File: src/rtl/toggle_rx_pkg.sv
// Shared definitions for the toggle-event receiver: synchroniser depth
// limits, a constant-safe clog2 for sizing counters, and the handshake
// state encoding used to describe the pending queue.
package toggle_rx_pkg;

    localparam int SYNC_MIN = 2;
    localparam int SYNC_MAX = 4;

    // Coarse view of the pending queue, derived from the event count
    typedef enum logic [1:0] {
        IDLE,
        PENDING,
        FULL
    } hsState_t;

    // Bits needed to hold the values 0 .. value-1; never returns less than 1
    function automatic int clog2(input int value);
        int result;
        int remaining;
        result    = 0;
        remaining = value - 1;
        while (remaining > 0) begin
            result    = result + 1;
            remaining = remaining >> 1;
        end
        if (result < 1) begin
            result = 1;
        end
        return result;
    endfunction

endpackage

File: src/rtl/toggle_sync.sv
// Multi-flop synchroniser bringing an asynchronous level into the clock
// domain. The chain resets to 0 so a freshly reset receiver sees the same
// idle level as a freshly reset transmitter.
module toggle_sync #(
    parameter int STAGES = 2
) (
    input  logic clk,
    input  logic rst,
    input  logic i_d,
    output logic o_q
);

    logic [STAGES-1:0] r_chain;

    // Shift the raw line through the chain; the last flop is the safe copy
    always_ff @(posedge clk or posedge rst) begin
        if (rst) begin
            r_chain <= '0;
        end else begin
            r_chain <= {r_chain[STAGES-2:0], i_d};
        end
    end

    assign o_q = r_chain[STAGES-1];

endmodule

File: src/rtl/toggle_event_rx.sv
// Receiving end of a toggle-encoded event link. Every level change on T_in
// becomes one event: a one-cycle pulse plus an entry in a saturating pending
// counter that a consumer drains through a valid/ready handshake. Events that
// arrive while the counter is full are dropped and flagged in a sticky
// overflow bit.
// Optional build macro: TOGGLE_RX_GLITCH_FILTER_EN adds a stability filter
// that only accepts a new level after FILTER_LEN consecutive cycles.
module toggle_event_rx
    import toggle_rx_pkg::*;
#(
    parameter int SYNC_STAGES = 2,
    parameter int MAX_PEND    = 7,
    parameter int FILTER_LEN  = 3
) (
    input  logic                            clk,
    input  logic                            Reset,
    input  logic                            T_in,
    output logic                            evt_pulse,
    output logic                            evt_valid,
    input  logic                            evt_ready,
    output logic [clog2(MAX_PEND+1)-1:0]    pend_count,
    output logic                            overflow,
    input  logic                            overflow_clr
);

    localparam int CW = clog2(MAX_PEND + 1);
    localparam logic [CW-1:0] MAX_CNT = CW'(MAX_PEND);

    // Reject configurations the design was not built for
    if (SYNC_STAGES < SYNC_MIN || SYNC_STAGES > SYNC_MAX) begin : g_badSync
        $error("toggle_event_rx: SYNC_STAGES out of range");
    end
    if (FILTER_LEN < 1) begin : g_badFilter
        $error("toggle_event_rx: FILTER_LEN must be at least 1");
    end

    logic          w_sync;
    logic          w_differ;
    logic          w_event;
    logic          w_dec;
    logic          w_setOvf;
    logic          r_acc;
    logic          r_pulse;
    logic [CW-1:0] r_count;
    logic          r_ovf;
    hsState_t      w_hsState;

    toggle_sync #(
        .STAGES (SYNC_STAGES)
    ) u_sync (
        .clk (clk),
        .rst (Reset),
        .i_d (T_in),
        .o_q (w_sync)
    );

    assign w_differ = (w_sync != r_acc);

`ifdef TOGGLE_RX_GLITCH_FILTER_EN
    localparam int FW = clog2(FILTER_LEN + 1);
    localparam logic [FW-1:0] FILTER_CNT = FW'(FILTER_LEN);

    logic [FW-1:0] r_stable;

    // A new level is accepted only once it has persisted FILTER_LEN cycles
    assign w_event = w_differ && (r_stable == FILTER_CNT);

    // Count consecutive cycles of disagreement; any return or acceptance restarts it
    always_ff @(posedge clk or posedge Reset) begin
        if (Reset) begin
            r_stable <= '0;
        end else if (w_differ && !w_event) begin
            r_stable <= r_stable + FW'(1);
        end else begin
            r_stable <= '0;
        end
    end
`else
    // Without the filter, any disagreement with the accepted level is an event
    assign w_event = w_differ;
`endif

    assign w_dec    = evt_valid && evt_ready;
    assign w_setOvf = w_event && !w_dec && (r_count == MAX_CNT);

    // Track the accepted line level and strobe once per accepted change
    always_ff @(posedge clk or posedge Reset) begin
        if (Reset) begin
            r_acc   <= 1'b0;
            r_pulse <= 1'b0;
        end else begin
            r_pulse <= w_event;
            if (w_event) begin
                r_acc <= w_sync;
            end
        end
    end

    // Saturating queue of events; simultaneous arrival and consumption cancel
    always_ff @(posedge clk or posedge Reset) begin
        if (Reset) begin
            r_count <= '0;
        end else if (w_event && !w_dec) begin
            if (r_count != MAX_CNT) begin
                r_count <= r_count + CW'(1);
            end
        end else if (!w_event && w_dec) begin
            r_count <= r_count - CW'(1);
        end
    end

    // Sticky record of dropped events; a new drop beats a same-cycle clear
    always_ff @(posedge clk or posedge Reset) begin
        if (Reset) begin
            r_ovf <= 1'b0;
        end else if (w_setOvf) begin
            r_ovf <= 1'b1;
        end else if (overflow_clr) begin
            r_ovf <= 1'b0;
        end
    end

    // Describe the queue occupancy for debug visibility and the checks below
    always_comb begin
        w_hsState = IDLE;
        if (r_count == MAX_CNT) begin
            w_hsState = FULL;
        end else if (r_count != '0) begin
            w_hsState = PENDING;
        end
    end

    // Nothing may be consumed from an empty queue, and the count never exceeds its limit
    assert property (@(posedge clk) disable iff (Reset) !(w_dec && w_hsState == IDLE));
    assert property (@(posedge clk) disable iff (Reset) r_count <= MAX_CNT);

    assign evt_pulse  = r_pulse;
    assign evt_valid  = (r_count != '0);
    assign pend_count = r_count;
    assign overflow   = r_ovf;

endmodule
File: config.mk
export PLATFORM = asap7
export DESIGN_NAME = toggle_event_rx
export DESIGN_NICKNAME = d
export VERILOG_FILES = /design/src/rtl/toggle_rx_pkg.sv /design/src/rtl/toggle_sync.sv /design/src/rtl/toggle_event_rx.sv
export SDC_FILE = /design/constraint.sdc
export NUM_CORES = 1
export LEC_CHECK = 0
export ABC_AREA = 1
export BUFFER_PORTS_ARGS = -buffer_cell BUFx4_ASAP7_75t_R
export CORE_AREA = 0.5 0.5 4.6 4.8
export CORNER = TC
export CTS_CLUSTER_SIZE = 24
export DETAILED_ROUTE_END_ITERATION = 12
export DIE_AREA = 0 0 5.1 5.3
export PLACE_DENSITY = 0.61
export SLEW_MARGIN = 0
export SYNTH_ARGS = -nofsm -noshare
export SYNTH_HDL_FRONTEND = slang
export SYNTH_SLANG_ARGS = --single-unit
File: constraint.sdc
# times in ps, capacitances in fF
create_clock -name clk -period 600 [get_ports clk]
set_input_delay 60 -clock clk [delete_from_list [all_inputs] [get_ports clk]]
set_output_delay 60 -clock clk [all_outputs]
set_load 2 [all_outputs]
; After elaboration in Yosys (flattened, before gate mapping)
; Index checks and enable logic that the tools add are counted.
[totals]
reg_bits = 8
inputBits = 5
output_inout_bits = 6
elab_cells = 26
[op_classes]
addsub = 2
n_eq_ne = 4
n_mux = 5
reduce_logical = 10
[ops]
columns = op, n
row1 = 2-to-1 mux 3 bit, 3
row2 = logical AND 1 bit, 4
row3 = nonzero test 2 bit, 2
row4 = adder 3 x 1 -> 3 bit (second input constant), 1
row5 = == test 3 bit (second input constant), 1
row6 = != test 3 bit (second input constant), 1
row7 = nonzero test 3 bit, 1
row8 = subtractor 3 x 1 -> 3 bit (second input constant), 1
row9 = logical NOT 1 bit, 2
row10 = 2-to-1 mux 1 bit, 2
row11 = != test 2 x 1 -> 1 bit (second input constant), 1
row12 = AND reduction 2 bit, 1
row13 = != test 1 bit, 1

; Logic depth before layout (Yosys ltp)
; Gate-level depths: netlist (run 1).
[logic_depth]
ltp_word = 6
mapped_depth = 6
mapped_depth_nobuf = 6

; Hierarchy
; Synthesis (run 1) repeated with hierarchy kept, for this count alone.
[hier_totals]
hier_cells = 42
area_unflattened_um2 = 6.342
[modules_own_cells]
columns = module, instances, cells_per_inst, area_per_inst_um2, seq_area_each_um2
row1 = toggle_event_rx, 1, 36, 5.322, 2.274
row2 = toggle_sync, 1, 6, 1.021, 0.758

; Worst setup path before layout (run 1)
; No wires, ideal clock.
[synth_timing]
kind = register to register
start = register r_count[0], in the netlist pend_count[0]
end = register r_count[1], in the netlist pend_count[1]
setup_ps = 22.2
arrival_ps = 186.4
required_ps = 577.8
setup_slack_ps = 391.3
stages_incl_launch_ff = 7
n_path_buf = 0
synth_period_minus_slack_ps = 208.7
path_cell_list = DFFASRHQNx1 > NAND2x1 > OAI21x1 > OR2x2 > NAND2x2 > NAND2x1 > NAND2x2
[synth_via]
elab_chain_len = 6
elab_cells_between_ends = 14
cone_classes = add/sub (2) / eq/ne (2) / mux (3) / reduce/logical (7)
[synth_lines]
columns = element, line_no
row1 = "start, declared", toggle_event_rx.sv:44  ; logic [CW-1:0] r_count;
row2 = "start signal, assigned", toggle_event_rx.sv:105  ; r_count <= r_count + CW'(1);
row3 = "start signal, assigned", toggle_event_rx.sv:108  ; r_count <= r_count - CW'(1);
row4 = branches (longest 6 deep; another with subtractor 3 x 1 -> 3 bit), --
; Parallel ways; which one is timed is not known. The select of a mux whose other input is x is not followed.
; A chain may end at the register's enable or synchronous reset.

; Worst setup path after layout (run 1)
[layout_timing]
start = register r_count[0], in the netlist pend_count[0]
end = output port evt_valid
[layout_via]
elab_chain_len = 1
[layout_lines]
columns = element, line_no
row1 = nonzero test 3 bit, toggle_event_rx.sv:138  ; assign evt_valid = (r_count != '0);
row2 = "end, declared", toggle_event_rx.sv:19  ; output logic evt_valid,
; No other way between the ends.

==> results of run 1 <==
[cell families (layout without fill, tap and decap cells)]
family	after synthesis	after routing	synth area share, %
AND/OR/NAND/NOR	14	14	24.8
XOR/XNOR	3	3	8.49
flip-flops	8	8	49.1
AO/OA/AOI/OAI	3	3	8.02
other	1	8	0.708
buffers and inverters	10	23	8.96
[per-layer routing]
| metal | wire length (um) | GRT usage [%] |
|---|---|---|
| M2 | 33 | 10.2 |
| M3 | 39 | 8.45 |
| M4 | 3 | 2.48 |
| M5 | 2 | 1.83 |
| M6 | 0 | 0 |
| M7 | 0 | 0 |
[flip-flops by register name, summed over array words and instances, names as in the netlist]
register        flops
overflow            1
evt_pulse           1
r_acc               1
u_sync.r_chain      2
pend_count          3
[placed cells by master, fill, tap and decap left out]
| master | Yosys | final |
|---|---|---|
| OAI21x1 | 1 | 1 |
| BUFx4 | 0 | 10 |
| OR2x2 | 1 | 1 |
| NAND3x1 | 2 | 2 |
| OAI22x1 | 1 | 1 |
| AO31x2 | 1 | 1 |
| BUFx2 | 0 | 3 |
| NAND2x2 | 2 | 2 |
| INVx1 | 8 | 8 |
| DFFASRHQNx1 | 8 | 8 |
| NOR2x1 | 2 | 2 |
| TIEHIx1 | 1 | 8 |
| XNOR2x1 | 1 | 1 |
| NAND2x1 | 6 | 6 |
| OR5x2 | 1 | 1 |
| INVx5 | 2 | 2 |
| XOR2x1 | 2 | 2 |
[per-stage QoR]
stage                     cell area (um^2)  setup WS (ps)  total power, mW  hold slack, ps  util, %
after floorplan                       6.49            391           0.0525            46.6        -
after global placement                8.38            382           0.0629            46.8     51.1
after detailed placement              8.38            378           0.0631            47.6     51.1
after CTS                             8.60            336           0.0734            30.6     52.4
after global routing                  8.60            329           0.0755            29.1     52.4
final                                 8.60            337           0.0726            30.8     52.4
[worst paths after layout]
kind / end / startpoint / slack, ps / depth (start not counted)
max: evt_valid / pend_count[0] / 337 / 4
min: u_sync.r_chain[0] / T_in / 31 / 1
max reg2reg: pend_count[1] / pend_count[0] / 385 / 6
min reg2reg: u_sync.r_chain[1] / u_sync.r_chain[0] / 48 / 1
max in group asynchronous: pend_count[2] / Reset / 542 / 2
min in group asynchronous: u_sync.r_chain[0] / Reset / 41 / 2
[final cells by class]
cell class / count / area, um^2 / area share [%]
Inverter: 10 / 0.554 / 6.44
Clock buffer: 3 / 0.219 / 2.54
Sequential cell: 8 / 3.03 / 35.3
Multi-Input combinational cell: 20 / 2.55 / 29.7
Tap cell: 30 / 0.875 / 10.2
Timing Repair Buffer: 10 / 1.02 / 11.9
Tie cell: 8 / 0.350 / 4.07
[worst max-delay path, delay by kind of cell, from the launching register on]
kind          cells  cell delay [ps]
simple gates      2               42
buf+inv           2               51
flops             1               73
[power by group]
part	internal [mW]	switching, mW	total (mW)	leakage (nW)
registers	0.0190	0.00500	0.0240	1.38
logic	0.0178	0.0205	0.0383	3.55
clock network	0.00512	0.00517	0.0103	0.205
total	0.0418	0.0307	0.0726	5.14
==> flow_summary.ini, run 1 <==
[status]
status = completed

[clock_tree]
insertion_delay_ps = 37
ctsHoldBuffers = 0
h-tree-depth = 1
tritoncts.num_buffers = 3
cts_root_buffer = BUFx2
cts_resized = 0
postCtsSetupBuffers = 0
cts_sinks = 8
clk_pin_slew_worst_paths_ps = 15
clockBufferDepth = 2
cts_tree = done

[cells_and_area]
layout.nets = 66
area_growth_pct = 39.1
fillers = 106
final_cells = 89
drive_gt1_share_pct = 33.9
num_antenna_cells = 0

[timing]
report.final.slew_viol_count = 0
maxSlewHeadroom_pct = 79.9
hold_viol = 0
tightest_slew_ps = 64.3
setup_tns_ps = 0
max_freq_ghz = 3.80
final.period_utilization_pct = 43.8
skew_ps = 1.65
fin_crit_ps = 263
finalSetupViolCount = 0
rsz0062_at_grt = no

[grt]
grt.overflow.total = 0
grt_pass1_vias = 392
grt_usage_pct = 4.61
grt_max_degree = 9
grt_pass1_wl_um = 144

[floorplan]
row_count = 15
start_util_pct = 37.7
core_um2 = 16.4
die_area_um2 = 27.0
die_y_um = 5.30
dieWidth_um = 5.10
io_pins = 11

[critical_path]
cp.arrival_ps = 203
crit_top_cell = NAND2x1
crit_chain = NAND2x1 -> INVx1 -> NAND2x1 -> BUFx4
end_kind = output pin
crit_fanout = 4
cpMaxStageDelayCell = DFFASRHQNx1
max_stage_delay_ps = 73
start_kind = register
critical_path_class = reg2out
worstPathRequired_ps = 540

[synthesis]
yosysWarnings = 1
synth.top_cell.area_share_pct = 49.1
async_flop_share_pct = 100
avgSynthCellArea_um2 = 0.159
yosysSeqAreaShare_pct = 49.1
synth_area_leaders = DFFASRHQNx1 (49%), NAND2x1 (8.5%), INVx1 (5.7%)
ys_seq_elements = 8
ys.flop_type = DFFASRHQNx1
synth_top_area_cell = DFFASRHQNx1
synthCells = 39
synthTopCellsByCount = DFFASRHQNx1 (8), INVx1 (8), NAND2x1 (6)
syn-cell-area_um2 = 6.18
synthDistinctLibCells = 15

[power_and_ir_drop]
peakVddDrop_mv = 1.90
powerDensity_nw_per_um2 = 8440
p_leak_nw = 5.14

[place]
routabilityCongestion = 0.479
hpwlAfterDp_um = 68.5
io_buffers = 10
dp.cells = 86

[route]
drt_iter0_drc = 4
drcViolationCount = 0
ant_nets = 0
post_drt_wl_per_cell_um = 0.888
dr.pass1.iters = 2
num_vias = 355
vias_per_cell = 3.99
routed_wl_um = 79

[hold_path]
hold_class = in2reg

[flow_run]
timing.max_cap.violations = 0
No activity file was read; power rests on OpenSTA's default activity.
==> run 2, diff against run 1 <==
--- a/config.mk
+++ b/config.mk
@@ -12,7 +12,7 @@
 export CTS_CLUSTER_SIZE = 24
 export DETAILED_ROUTE_END_ITERATION = 12
 export DIE_AREA = 0 0 5.1 5.3
-export PLACE_DENSITY = 0.61
+export PLACE_DENSITY = 0.64
 export SLEW_MARGIN = 0
 export SYNTH_ARGS = -nofsm -noshare
 export SYNTH_HDL_FRONTEND = slang
==> constraint.sdc (replaced) <==
# times in ps, capacitances in fF
create_clock -name clk -period 240 [get_ports clk]
set_input_delay 24 -clock clk [delete_from_list [all_inputs] [get_ports clk]]
set_output_delay 24 -clock clk [all_outputs]
set_load 2 [all_outputs]
==> flow_summary.ini, run 2 (synthesis gave the netlist of run 1 again) <==
[status]
status = completed

[clock_tree]
clockBufferDepth = 2
cts_resized = 0
insertion_delay_ps = 37
postCtsSetupBuffers = 0
cts_tree = done
h-tree-depth = 1
tritoncts.num_buffers = 3
cts_sinks = 8
clk_pin_slew_worst_paths_ps = 14
cts_root_buffer = BUFx2

[critical_path]
cp.arrival_ps = 203
start_kind = register
r2r_setup_slack_ps = 21
crit_fanout = 4
end_kind = output pin
r2r-end = pend_count[1]
critical_path_class = reg2out
reg2reg_depth = 6
r2r-start = pend_count[0]
worstPathRequired_ps = 216

[route]
vias_per_cell = 4.13
ant_nets = 0
num_vias = 372
drcViolationCount = 0
dr.pass1.iters = 1
drt_iter0_drc = 0
post_drt_wl_per_cell_um = 0.956
m2_length_um = 33
wl_m3_um = 44
wl_m4_um = 6
routed_wl_um = 86

[cells_and_area]
drive_gt1_share_pct = 35.0
largest_register_ffs = 3
fillers = 95
num_antenna_cells = 0
multi_input_area_um2 = 2.55
final_cell_mix = BUFx4 (10), INVx1 (8), DFFASRHQNx1 (8), TIEHIx1 (8), NAND2x1 (6)
layout.nets = 67
area_growth_pct = 40.3
layout_commonest_cell = BUFx4
design_area_um2 = 8.68
register_area_um2 = 3.03

[grt]
grt_max_degree = 9
grt_pass1_wl_um = 159
grt_usage_pct = 5.08
grt.overflow.total = 0
grt_pass1_vias = 386

[power_and_ir_drop]
p_leak_nw = 5.21
powerDensity_nw_per_um2 = 21000
peakVddDrop_mv = 4.54

[timing]
hold_viol = 0
final.period_utilization_pct = 94.7
skew_ps = 2.17
setup_tns_ps = 0
rsz0062_at_grt = no
max_freq_ghz = 4.40
fin_crit_ps = 227
finalSetupViolCount = 0
maxSlewHeadroom_pct = 79.5
tightest_slew_ps = 65.5
report.final.slew_viol_count = 0

[floorplan]
die_area_um2 = 27.0
dieWidth_um = 5.10
row_count = 15
core_um2 = 16.4
die_y_um = 5.30
io_pins = 11
start_util_pct = 37.7

[hold_path]
hold_end = overflow
min_delay_path_depth = 2
hp-start = overflow_clr
hold_class = in2reg

[place]
io_buffers = 10
place_area_um2 = 8.38
hpwlAfterDp_um = 72.1
routabilityCongestion = 0.489

[flow_run]
timing.max_cap.violations = 0
run 2: cell count changes in the layout (fill, tap and decap cells not counted), sizes merged:
cell | previous run | this run
BUF | 13 | 14
run 2: what timing repair did:
action / CTS / global route
hold buffers: 1 / 0
hold endpoints to repair: 1 / 0
endpoints found under the setup margin: 0 / 0
run 2: cell type report:
cell class	count	area share [%]
clock buffer	3	2.52
tap	30	10.1
timing repair buffer	11	12.6
sequential	8	35.0
inverter	10	6.39
tie	8	4.03
multi-input combinational	20	29.4
run 2: worst max path at each step:
stage                        from  cells past startpoint             to
global route        pend_count[0]                      4      evt_valid
global placement    pend_count[0]                      6  pend_count[1]
CTS                 pend_count[0]                      4      evt_valid
detailed placement  pend_count[0]                      6  pend_count[1]
finish              pend_count[0]                      4      evt_valid
floorplan           pend_count[0]                      6  pend_count[1]
run 2: per-stage QoR:
stage                     hold slack [ps]  cells  power, mW  worst slack (ps)  utilization [%]
after floorplan                      13.6     46      0.131              31.3                -
after global placement               36.5     86      0.157              22.4             51.1
after detailed placement             36.5     86      0.158              18.6             51.1
after CTS                            1.56     90      0.183              11.9             52.9
after global routing               0.0447     90      0.191              2.59             52.9
final                                2.46     90      0.182              12.6             52.9
run 2: per-layer routing:
layer	vias up	global-route usage [%]	share of wire (%)
M1	147	-	-
M2	208	10.7	38
M3	13	9.42	51
M4	4	2.83	7.0
M5	0	2.33	2.3
M6	0	0	0
M7	-	0	0
run 2: power by group:
part / switching [mW] / leakage (nW) / total [mW] / internal, mW
Combinational: 0.0522 / 3.62 / 0.0968 / 0.0446
Clock: 0.0123 / 0.205 / 0.0251 / 0.0127
Sequential: 0.0129 / 1.38 / 0.0604 / 0.0474
Total: 0.0774 / 5.21 / 0.182 / 0.105
run 2: critical path, cell delays in order (launching register included):
cell	delay [ps]
DFFASRHQNx1	73
NAND2x1	27
INVx1	23
NAND2x1	14
BUFx4	29
==> run 3, diff against run 2 <==
--- a/config.mk
+++ b/config.mk
@@ -12,7 +12,6 @@
 export CTS_CLUSTER_SIZE = 24
 export DETAILED_ROUTE_END_ITERATION = 12
 export DIE_AREA = 0 0 5.1 5.3
-export PLACE_DENSITY = 0.64
 export SLEW_MARGIN = 0
 export SYNTH_ARGS = -nofsm -noshare
 export SYNTH_HDL_FRONTEND = slang
==> flow_summary.ini, run 3 (synthesis gave the netlist of run 1 again) <==
[critical_path]
max_stage_delay_ps = 72
cp.arrival_ps = 202
start_kind = register
r2r_setup_slack_ps = 27
worst-path-buf-inv = 2
crit_chain = NAND2x1 -> INVx1 -> NAND2x1 -> BUFx4
reg2reg_depth = 6
critical-path-top-delay-family = flip-flops
r2r-end = pend_count[1]
cpMaxStageDelayCell = DFFASRHQNx1
crit_top_cell = NAND2x1
r2r-start = pend_count[0]
critical_path_class = reg2out
worstPathRequired_ps = 216
end_kind = output pin
crit_fanout = 4

[route]
wl_m4_um = 5
wl_m3_um = 36
m2_length_um = 32
ant_nets = 0
num_vias = 369
drcViolationCount = 0
drt_iter0_drc = 5
vias_per_cell = 4.10
routed_wl_um = 78
dr.pass1.iters = 2
post_drt_wl_per_cell_um = 0.867

[cells_and_area]
layout.nets = 67
final_cells = 90
drive_gt1_share_pct = 35.0
largest_register_ffs = 3
area_growth_pct = 40.3
post-route-util_pct = 52.9
layout_commonest_cell = BUFx4
num_antenna_cells = 0
final_cell_mix = BUFx4 (10), INVx1 (8), DFFASRHQNx1 (8), TIEHIx1 (8), NAND2x1 (6)
fillers = 99

[power_and_ir_drop]
power_frac_seq_pct = 33.0
combPwrFrac_pct = 52.9
p_clk_share_pct = 14.1
power_switching_mw = 0.0765
switching_share_pct = 42.2
p_int_mw = 0.105
powerDensity_nw_per_um2 = 20900
peakVddDrop_mv = 4.99
p_leak_nw = 5.21

[clock_tree]
insertion_delay_ps = 37
cts_sinks = 8
h-tree-depth = 1
postCtsSetupBuffers = 0
clockBufferDepth = 2
tritoncts.num_buffers = 3
clk_pin_slew_worst_paths_ps = 16
cts_resized = 0
cts_tree = done
cts_root_buffer = BUFx2

[timing]
maxSlewHeadroom_pct = 79.0
setup_tns_ps = 0
tightest_slew_ps = 67.3
rsz0062_at_grt = no
fin_ws_ps = 14.3
hold_slack_ps = 1.52
finalSetupViolCount = 0
skew_ps = 1.79
report.final.slew_viol_count = 0
hold_viol = 0
fin_crit_ps = 226
final.period_utilization_pct = 94.1
max_freq_ghz = 4.43

[floorplan]
die_y_um = 5.30
core_um2 = 16.4
row_count = 15
dieWidth_um = 5.10
die_area_um2 = 27.0
io_pins = 11
start_util_pct = 37.7

[place]
io_buffers = 10
dp.cells = 86
pre_cts_slack_ps = 24.1
routabilityCongestion = 0.488
hpwlAfterDp_um = 68.2

[grt]
grt_max_degree = 9
grt_usage_pct = 4.31
grt.overflow.total = 0
grt_pass1_wl_um = 135
grt_pass1_vias = 339

[hold_path]
hold_class = in2reg
min_delay_path_depth = 2
hold_end = overflow
hp-start = overflow_clr

[flow_run]
timing.max_cap.violations = 0

[status]
status = completed
run 3: cell counts in the layout (fill, tap and decap cells not counted):
No cell type changed its count.
run 3: power by group through the flow:
| stage | logic [mW] | registers, mW | clock network (mW) |
|---|---|---|---|
| 3_5_place_dp | 0.0964 | 0.0608 | 0 |
| 5_1_grt | 0.101 | 0.0606 | 0.0268 |
| 6_report | 0.0959 | 0.0598 | 0.0256 |
| 4_1_cts | 0.0972 | 0.0601 | 0.0259 |
| 3_3_place_gp | 0.0969 | 0.0607 | 0 |
| 2_1_floorplan | 0.0713 | 0.0598 | 0 |
run 3: timing repair:
item / 4_1_cts / 5_1_grt
endpoints found under the setup margin: 0 / 0
hold buffers: 1 / 0
endpoints found under the hold margin: 1 / 0
run 3: through the flow:
stage               area, um^2  total power, mW
detailed placement        8.38            0.157
CTS                       8.68            0.183
global placement          8.38            0.158
finish                    8.68            0.181
global route              8.68            0.189
floorplan                 6.49            0.131
run 3: metal layers:
metal  global-route usage, %  part of all wire [%]  vias to the layer above
M4                      1.95                   6.4                        6
M2                      10.2                    41                      202
M3                      7.47                    46                       17
M5                      2.00                   3.8                        0
M6                         0                     0                        0
M7                         0                     0                        -
M1                         -                     -                      144
run 3: layout make-up:
class	instances	area, um^2	share of cell area (%)
well taps	30	0.875	10.1
multi-input cells	20	2.55	29.4
flip-flops and latches	8	3.03	35.0
repair buffers	11	1.09	12.6
clock buffers	3	0.219	2.52
inverters	10	0.554	6.39
tie cells	8	0.350	4.03
run 3: worst max path at each step:
stage,startpoint,end,slack (ps),cells after the start
finish,pend_count[0],evt_valid,14,4
global route,pend_count[0],evt_valid,6,4
CTS,pend_count[0],evt_valid,13,4
detailed placement,pend_count[0],pend_count[1],24,6
global placement,pend_count[0],pend_count[1],23,6
floorplan,pend_count[0],pend_count[1],31,6
